## src/rtl/tipi_pkg.sv

```systemverilog
// Shared constants and types for the TIPI PEB byte/nibble datapath.
package tipi_pkg;

  localparam int TIPI_BYTE_W = 8;
  localparam int TIPI_NIB_W  = 4;

  typedef logic [TIPI_NIB_W-1:0] nib_t;

endpackage

```

## src/rtl/shift_pload_nibble_out.sv

```systemverilog
// Parallel-load shift register that presents a captured byte one nibble at a
// time, most-significant nibble first, back-filling zeros as it shifts.
module shift_pload_nibble_out
  import tipi_pkg::*;
#(
  parameter int DATA_W = TIPI_BYTE_W,
  parameter int NIB_W  = TIPI_NIB_W
) (
  input  logic              clk,
  input  logic              reset,
  input  logic              select,
  input  logic              le,
  input  logic [DATA_W-1:0] data,
  output logic [NIB_W-1:0]  nout
);

  // The register must split into a whole number of nibbles.
  generate
    if (NIB_W <= 0 || DATA_W <= 0 || (DATA_W % NIB_W) != 0) begin : g_bad_width
      $error("shift_pload_nibble_out: DATA_W must be a non-zero multiple of NIB_W");
    end
  endgenerate

  logic [DATA_W-1:0] sreg;

  // Reset beats load, load beats shift; a deselected block holds its contents.
  // The shift is written as a constant left shift so a single-nibble register
  // simply empties to zero instead of needing an empty slice.
  always_ff @(posedge clk) begin
    if (reset) begin
      sreg <= '0;
    end else if (select) begin
      if (le) begin
        sreg <= data;
      end else begin
        sreg <= sreg << NIB_W;
      end
    end
  end

  // The top nibble is always the one on the wire; no extra output register.
  assign nout = sreg[DATA_W-1 -: NIB_W];

endmodule

```

## config.mk

```make
export PLATFORM = asap7
export DESIGN_NAME = shift_pload_nibble_out
export DESIGN_NICKNAME = d
export VERILOG_FILES = /design/src/rtl/tipi_pkg.sv /design/src/rtl/shift_pload_nibble_out.sv
export SDC_FILE = /design/constraint.sdc
export NUM_CORES = 1
export LEC_CHECK = 0
export BUFFER_PORTS_ARGS = -buffer_cell BUFx2_ASAP7_75t_R
export CAP_MARGIN = 20
export CORE_AREA = 2 2 6.1 6.3
export CORNER = WC
export DETAILED_ROUTE_END_ITERATION = 12
export DIE_AREA = 0 0 8.1 8.3
export PLACE_DENSITY = 0.7
export SETUP_SLACK_MARGIN = 2.0
export SLEW_MARGIN = 20
export SYNTH_ARGS = -nofsm -noshare
export SYNTH_HDL_FRONTEND = slang
export SYNTH_SLANG_ARGS = --single-unit
```

## constraint.sdc

```tcl
# times in ps, capacitances in fF
create_clock -name clk -period 242 [get_ports clk]
set_clock_uncertainty 5 [all_clocks]
set_input_delay 12.1 -clock clk [delete_from_list [all_inputs] [get_ports clk]]
set_output_delay 12.1 -clock clk [all_outputs]
set_load 5 [all_outputs]
```

==> flow_metrics.tcl, run 1 <==
set metrics [dict create \
    clk_latency_ps 54 \
    grt_overflow 0 \
    maxSlewHeadroom_pct 76.7 \
    fp.dieW_um 8.10 \
    vias 396 \
    m2_length_um 41 \
    wirelength_um 107 \
    min_to "sreg[5]$_SDFFE_PP0P_" \
    synthesis.area_um2 5.83 \
    start_util_pct 36.0 \
    num-fill-cells 106 \
    ant_nets 0 \
    synth.most_common_cell "DFFHQNx1" \
    hold_violations 0 \
    top_regs "sreg x8" \
    max_stage_delay_ps 86 \
    fp.coreArea_um2 16.2 \
    r2r-start "sreg[3]$_SDFFE_PP0P_" \
    path_max_fanout 2 \
    cp-start-kind "register" \
    syn_inst 44 \
    clockBufferDepth 2 \
    synthFlopType "DFFHQNx1" \
    grt_pass1_wl_um 181 \
    fp-row-count 15 \
    largest_reg_flops 8 \
    io-pin-count 16 \
    crit_chain "INVx1 > BUFx2" \
    highest_layer "M5" \
    area_delta_synth_final_pct 28.2 \
    clk_root_buffer_cell "BUFx2" \
    yosys-top-cells-area "DFFHQNx1 40%, AOI211x1 12%, OA211x2 8.0%" \
    nets 71 \
    drc 0 \
    io_buffers 15 \
    fin_crit_ps 219 \
    num_antenna_cells 0 \
    setup_violations 0 \
    synth.avg_cell_area_um2 0.133 \
    yosysWarnings 1 \
    max_cap_viol_count 0 \
    grt_start_max_net_pins 14 \
    maxSlewViolCount 0 \
    fmaxAchievable_mhz 4560 \
    syn_nets 56 \
    grt_pass1_vias 400 \
    setup_ws_ps 22.6 \
    rsz0062_at_grt "no" \
    drt-initial-drc-count 13 \
    ys_seq_area_share_pct 40.0 \
    outcome "completed" \
    powerDensity_mw_per_mm2 8800 \
    worst_ep_arrival_time_ps 202 \
    hold_depth 3 \
    cts_tree "built" \
    die_y_um 8.30 \
    yosysUniqueCellTypes 11 \
    end_kind "output pin" \
    holdWs_ps 4.43 \
    critPathRequiredTime_ps 225 \
    m4_length_um 16 \
    worstHoldStart "reset" \
    clk_pin_slew_ps 23 \
    htreeDepth 1 \
    synth_top_cell_by_area "DFFHQNx1" \
    cts.sinks 8 \
    yosysTopAreaCellShare_pct 40.0 \
    r2r_slack_ps 51 \
    via_per_inst 4.55 \
    vdd_drop_max_v 0.00265 \
    r2r_end "sreg[7]$_SDFFE_PP0P_" \
    dpl_worst_slack_ps 50.0 \
    wl_m3_um 40 \
    hp-class "in -> reg" \
    setup_tns_ps 0 \
    drtPass1Iterations 2 \
    die_area_um2 67.2 \
    critPathSlowestCell "DFFHQNx1" \
    cts_made_buffers 3 \
    criticalPathCategory "reg -> out" \
    leakage_nw 74.2 \
    top_register "sreg" \
    grtUsageTotal_pct 2.22 \
    synth_common_cells "8 x DFFHQNx1, 6 x INVx1" \
    period_share_pct 90.6 \
    worst_slew_pin_slew_ps 74.5 \
    ys_ff_latch 8 \
    async_reset_ff_share_pct 0 \
    gp_congestion 0.490 \
    drive_above_1_share_pct 47.4 \
    post_drt_wl_per_cell_um 1.23 \
    r2r_cells 2 \
]
## cell usage in the layout, fill, tap and decap left out
cell / netlist / routed
OA21x2: 4 / 4
AOI211x1: 4 / 4
INVx1: 6 / 6
NAND2x1: 4 / 4
BUFx2: 4 / 19
DFFHQNx1: 8 / 8
OA211x2: 4 / 4
AND3x1: 4 / 4
NOR2x1: 4 / 4
## worst max-delay path: cells and delay by family, from the launching register on
family	cells	cell delay, ps
buf+inv	2	62
flops	1	86
## timing repair
item | in CTS | in global routing
hold buffers | 1 | 0
resized for setup | 0 | 0
setup buffers | 0 | 0
setup endpoints to repair | 0 | 0
endpoints found under the hold margin | 4 | 0
## metrics by stage
stage                     instances  power [mW]  util, %  instance area [um2]
after floorplan                  44      0.0444        -                 5.83
after global placement           83      0.0470     44.4                 7.19
after detailed placement         83      0.0471     44.4                 7.19
after CTS                        87      0.0663     46.2                 7.48
after global routing             87      0.0681     46.2                 7.48
final                            87      0.0659     46.2                 7.48
## power breakdown
group	switching [mW]	internal (mW)	total, mW
clock	0.00975	0.00984	0.0196
sequential	0.00104	0.0328	0.0338
combinational	0.00659	0.00579	0.0124
total	0.0174	0.0484	0.0659
## area by class of cell
| class | instances | area, um2 | share of cell area, % |
|---|---|---|---|
| tap | 30 | 0.875 | 11.7 |
| multi-input combinational | 24 | 2.62 | 35.1 |
| sequential | 8 | 2.33 | 31.2 |
| timing repair buffer | 16 | 1.17 | 15.6 |
| clock buffer | 3 | 0.219 | 2.92 |
| inverter | 6 | 0.262 | 3.51 |
## routing by layer
layer,GRT usage (%),up-vias
M3,3.16,22
M6,0,0
M5,1.49,0
M1,-,170
M7,0,-
M2,3.99,196
M4,2.64,8
## cell families (layout without fill, tap and decap cells)
logic type      after synthesis  count (layout)  share of synthesized area, %
compound gates               12              12                          27.0
simple gates                 12              12                          18.0
buf+inv                      12              25                          15.0
flops                         8               8                          40.0
## worst max-delay path by stage
stage | startpoint | to | slack (ps) | depth (start not counted)
finish | sreg[7]$_SDFFE_PP0P_ | nout[3] | 23 | 2
global route | sreg[7]$_SDFFE_PP0P_ | nout[3] | 15 | 2
CTS | sreg[4]$_SDFFE_PP0P_ | nout[0] | 21 | 2
detailed placement | le | sreg[6]$_SDFFE_PP0P_ | 50 | 4
global placement | le | sreg[6]$_SDFFE_PP0P_ | 51 | 4
floorplan | sreg[0]$_SDFFE_PP0P_ | sreg[4]$_SDFFE_PP0P_ | 57 | 2
(Power assumes the default switching activity.)
==> run 2, diff against run 1 <==
ABC_AREA = 1   (was default)
PLACE_DENSITY = 0.77   (was 0.7)
==> run 2 against run 1 <==
Compared with the run above:
- fmax rose by 0.20%
- die area is the same
- critical endpoint unchanged
- synthesized cell count up 23%
- largest cell class unchanged
==> flow_metrics.tcl, run 2 <==
set metrics [dict create \
    maxSlewViolCount 0 \
    power_mw 0.0705 \
    via_per_inst 4.47 \
    hold_violations 0 \
    critPathRequiredTime_ps 225 \
    async_reset_ff_share_pct 0 \
    powerDensity_mw_per_mm2 7840 \
    syn_nets 66 \
    clk_latency_ps 55 \
    final_area_um2 9.00 \
    die_y_um 8.30 \
    dp.cells 93 \
    top_regs "sreg x8" \
    maxSlewHeadroom_pct 73.0 \
    setup_violations 0 \
    fp-row-count 15 \
    post_cts_resized 0 \
    die_area_um2 67.2 \
    hp-class "in -> reg" \
    final_common_cell "BUFx2" \
    r2r_end "sreg[3]$_SDFFE_PP0P_" \
    worst_slew_pin_slew_ps 86.5 \
    cts_tree "built" \
    period_share_pct 90.5 \
    rsz0062_at_grt "no" \
    grtUsageTotal_pct 2.36 \
    fmaxAchievable_mhz 4570 \
    io-pin-count 16 \
    fp.coreArea_um2 16.2 \
    mostFrequentLayoutCells "28 x BUFx2, 12 x AOI21x1, 8 x INVx1, 8 x NAND2x1, 8 x DFFHQNx1" \
    fp.dieW_um 8.10 \
    post_drt_wl_per_cell_um 1.10 \
    drt-initial-drc-count 9 \
    worst_ep_arrival_time_ps 202 \
    yosys-top-cells-area "DFFHQNx1 34%, AOI21x1 20%, NAND2x1 10%" \
    synthFlopType "DFFHQNx1" \
    synth_common_cells "12 x AOI21x1, 8 x DFFHQNx1, 8 x INVx1, 8 x NAND2x1" \
    grt_start_max_net_pins 10 \
    multiInputGateArea_um2 3.21 \
    top_register "sreg" \
    ys_seq_area_share_pct 33.8 \
    clockBufferDepth 2 \
    fin_util_pct 55.6 \
    grt_overflow 0 \
    nets 89 \
    cts_setup_buffers 0 \
    vdd_drop_max_v 0.00189 \
    drive_above_1_share_pct 41.3 \
    outcome "completed" \
    yosysTopAreaCellShare_pct 33.8 \
    end_kind "output pin" \
    num-fill-cells 96 \
    post-dp-hpwl_um 98.9 \
    place_area_um2 8.12 \
    path_max_fanout 2 \
    cp-start-kind "register" \
    synth_top_cell_by_area "DFFHQNx1" \
    r2r_slack_ps 55 \
    worstHoldStart "reset" \
    hold_depth 3 \
    num_antenna_cells 0 \
    final_cells 105 \
    drc 0 \
    r2r-start "sreg[3]$_SDFFE_PP0P_" \
    ant_nets 0 \
    syn_inst 54 \
    largest_reg_flops 8 \
    synth.avg_cell_area_um2 0.128 \
    regArea_um2 2.33 \
    start_util_pct 42.6 \
    criticalPathCategory "reg -> out" \
    setup_tns_ps 0 \
    cts.sinks 8 \
    wirelength_um 115 \
    yosysWarnings 1 \
    io_buffers 15 \
    clk_pin_slew_ps 25 \
    vias 469 \
    ys_ff_latch 8 \
    grt_pass1_vias 474 \
    synth.most_common_cell "AOI21x1" \
    max_cap_viol_count 0 \
    gp_congestion 0.467 \
    cts_made_buffers 3 \
    htreeDepth 1 \
    min_to "sreg[1]$_SDFFE_PP0P_" \
    fin_crit_ps 219 \
    drtPass1Iterations 2 \
    synthesis.area_um2 6.90 \
    clk_root_buffer_cell "BUFx2" \
    r2r_cells 4 \
    area_delta_synth_final_pct 30.5 \
    yosysUniqueCellTypes 12 \
    grt_pass1_wl_um 198 \
    leakage_nw 86.7 \
]
-- run 2: worst max-delay path, cell delays in order, from the launching register on --
cell      delay [ps]
DFFHQNx1          76
INVx1             24
BUFx2             46
-- run 2: logic make-up after synthesis --
logic type	after synthesis	share of synthesized area, %
AND/OR/NAND/NOR	12	19.5
flip-flops	8	33.8
buffers and inverters	18	19.7
AO/OA/AOI/OAI	16	27.1
-- run 2: layout make-up --
class	count	area share, %
clock buffer	3	2.43
inverter	11	6.00
multi-input combinational	28	35.7
sequential	8	25.9
tap	30	9.72
timing repair buffer	25	20.3
-- run 2: worst max path at each step --
stage | startpoint | end | slack, ps | cells after the start
after CTS | sreg[6]$_SDFFE_PP0P_ | nout[2] | 21 | 2
after global routing | sreg[6]$_SDFFE_PP0P_ | nout[2] | 15 | 2
final | sreg[7]$_SDFFE_PP0P_ | nout[3] | 23 | 2
after floorplan | sreg[0]$_SDFFE_PP0P_ | sreg[4]$_SDFFE_PP0P_ | 77 | 3
after detailed placement | select | sreg[1]$_SDFFE_PP0P_ | 59 | 4
after global placement | select | sreg[1]$_SDFFE_PP0P_ | 61 | 4
-- run 2: layer usage --
layer  routed length [um]  global-route usage [%]
M7                      0                       0
M6                      0                       0
M5                     11                    2.43
M4                     14                    1.38
M3                     44                    3.76
M2                     44                    4.30
-- run 2: where the power goes --
part / total, mW / switching (mW) / internal (mW) / leakage [nW]
logic: 0.0170 / 0.0102 / 0.00677 / 62.1
clock network: 0.0204 / 0.0105 / 0.00987 / 2.83
registers: 0.0331 / 0.000403 / 0.0327 / 21.7
total: 0.0705 / 0.0211 / 0.0493 / 86.7
-- run 2: repair_timing --
action                                  in CTS  in global routing
hold buffers                                 9                  0
endpoints found under the setup margin       0                  0
hold endpoints to repair                     8                  0
-- run 2: per-stage QoR --
step / hold WS [ps] / setup slack, ps
finish: 1.58 / 23.1
global route: 2.12 / 14.9
CTS: 1.74 / 20.9
detailed placement: 41.7 / 58.8
global placement: 40.9 / 61.2
floorplan: 17.3 / 76.6
==> run 3, diff against run 2 <==
PLACE_DENSITY = 0.79   (was 0.77)
SLEW_MARGIN = default   (was 20)
clock period = 175 ps   (was 242 ps; I/O delays follow)
==> run 3 against run 2 <==
Compared with the run above:
- the flow now finishes with violations (negative setup slack)
- design area rose by 10%
- via count increased by 12%
- non-clock buffer count increased by 9
- sequential power rose by 38%
- highest routed layer unchanged
- wire length increased by 9.6%
==> flow_metrics.tcl, run 3 (same netlist as run 2, synthesis figures left out) <==
set metrics [dict create \
    max_cap_viol_count 0 \
    cts_made_buffers 3 \
    wirelength_um 126 \
    io_buffers 15 \
    grt_start_max_net_pins 9 \
    setup_ws_ps -29.2 \
    hold_violations 0 \
    area_delta_synth_final_pct 43.8 \
    cts_tree "built" \
    critPathRequiredTime_ps 161 \
    vdd_drop_max_v 0.00352 \
    clk_pin_slew_ps 25 \
    post-dp-hpwl_um 97.7 \
    die_y_um 8.30 \
    leakage_nw 107 \
    fp-row-count 15 \
    vias 525 \
    multiInputGateArea_um2 3.21 \
    num_antenna_cells 0 \
    num-fill-cells 95 \
    nets 98 \
    final_common_cell "BUFx2" \
    clk_root_buffer_cell "BUFx2" \
    mostFrequentLayoutCells "28 x BUFx2, 12 x AOI21x1, 8 x NAND2x1, 8 x DFFHQNx1" \
    rsz0062_at_grt "yes" \
    grt_pass1_wl_um 217 \
    die_area_um2 67.2 \
    grt_pass1_vias 523 \
    gp_congestion 0.465 \
    hp-class "in -> reg" \
    grt_overflow 0 \
    top_regs "sreg x8" \
    start_util_pct 42.6 \
    fp.dieW_um 8.10 \
    final_area_um2 9.91 \
    htreeDepth 1 \
    largest_reg_flops 8 \
    drt-initial-drc-count 0 \
    period_share_pct 117 \
    dpl_worst_slack_ps 4.67 \
    drc 0 \
    fmaxAchievable_mhz 4900 \
    ant_nets 0 \
    clockBufferDepth 2 \
    drtPass1Iterations 1 \
    maxSlewViolCount 0 \
    post_drt_wl_per_cell_um 1.11 \
    clk_latency_ps 55 \
    maxSlewHeadroom_pct 83.1 \
    fp.coreArea_um2 16.2 \
    dp.cells 96 \
    top_register "sreg" \
    io-pin-count 16 \
    via_per_inst 4.61 \
    violations "negative setup slack" \
    place_area_um2 8.49 \
    path_max_fanout 2 \
    grtUsageTotal_pct 2.54 \
    outcome "complete, but fails checks" \
    criticalPathCategory "reg -> out" \
    drive_above_1_share_pct 48.8 \
    cp-start-kind "register" \
    end_kind "output pin" \
    cts.sinks 8 \
    powerDensity_mw_per_mm2 10300 \
    fin_crit_ps 204 \
    final_cells 114 \
    worst_ep_arrival_time_ps 190 \
    regArea_um2 2.33 \
    worst_slew_pin_slew_ps 54.2 \
    setup_violations 8 \
]
## run 3: cell count changes in the layout (fill, tap and decap cells not counted), sizes merged
cell | before | now
BUF | 28 | 37
## run 3: critical path, cell delays in order (launching register included)
cell	delay, ps
DFFHQNx1	76
INVx1	22
BUFx3	38
## run 3: worst paths after layout
kind / startpoint / end / slack, ps / depth (start not counted)
max: sreg[6]$_SDFFE_PP0P_ / nout[2] / -29 / 2
min: le / sreg[7]$_SDFFE_PP0P_ / 2 / 3
max reg2reg: sreg[6]$_SDFFE_PP0P_ / sreg[6]$_SDFFE_PP0P_ / -8 / 4
min reg2reg: sreg[2]$_SDFFE_PP0P_ / sreg[6]$_SDFFE_PP0P_ / 96 / 3
## run 3: cell type report
class | count | area share (%)
clock buffers | 3 | 2.21
inverters | 11 | 5.59
multi-input cells | 28 | 32.4
flip-flops and latches | 8 | 23.5
well taps | 30 | 8.82
repair buffers | 34 | 27.5
## run 3: what timing repair did
item | 4_1_cts | 5_1_grt
endpoints found under the hold margin | 8 | 0
resized for setup | 5 | 3
setup buffers | 4 | 0
hold buffers | 11 | 0
endpoints found under the setup margin | 4 | 9
## run 3: stage by stage
step | hold WS (ps) | TNS [ps] | utilization [%] | power (mW)
detailed placement | 42.1 | 0 | 52.4 | 0.0701
finish | 2.38 | -140 | 61.3 | 0.102
floorplan | 14.0 | 0 | - | 0.0656
CTS | 2.95 | -145 | 61.0 | 0.102
global route | 3.28 | -215 | 61.3 | 0.105
global placement | 41.2 | 0 | 52.4 | 0.0699
## run 3: metal layers
metal  wire length (um)  share of wire (%)  GRT usage, %
M3                   53                 42          4.41
M6                    0                  0             0
M4                   14                 11          1.56
M2                   46                 37          4.56
M5                   11                8.7          2.12
M7                    0                  0             0
## run 3: report_power, final
| group | total (mW) | internal (mW) | switching [mW] |
|---|---|---|---|
| logic | 0.0282 | 0.0131 | 0.0150 |
| clock network | 0.0280 | 0.0136 | 0.0144 |
| registers | 0.0458 | 0.0452 | 0.000620 |
| total | 0.102 | 0.0719 | 0.0300 |
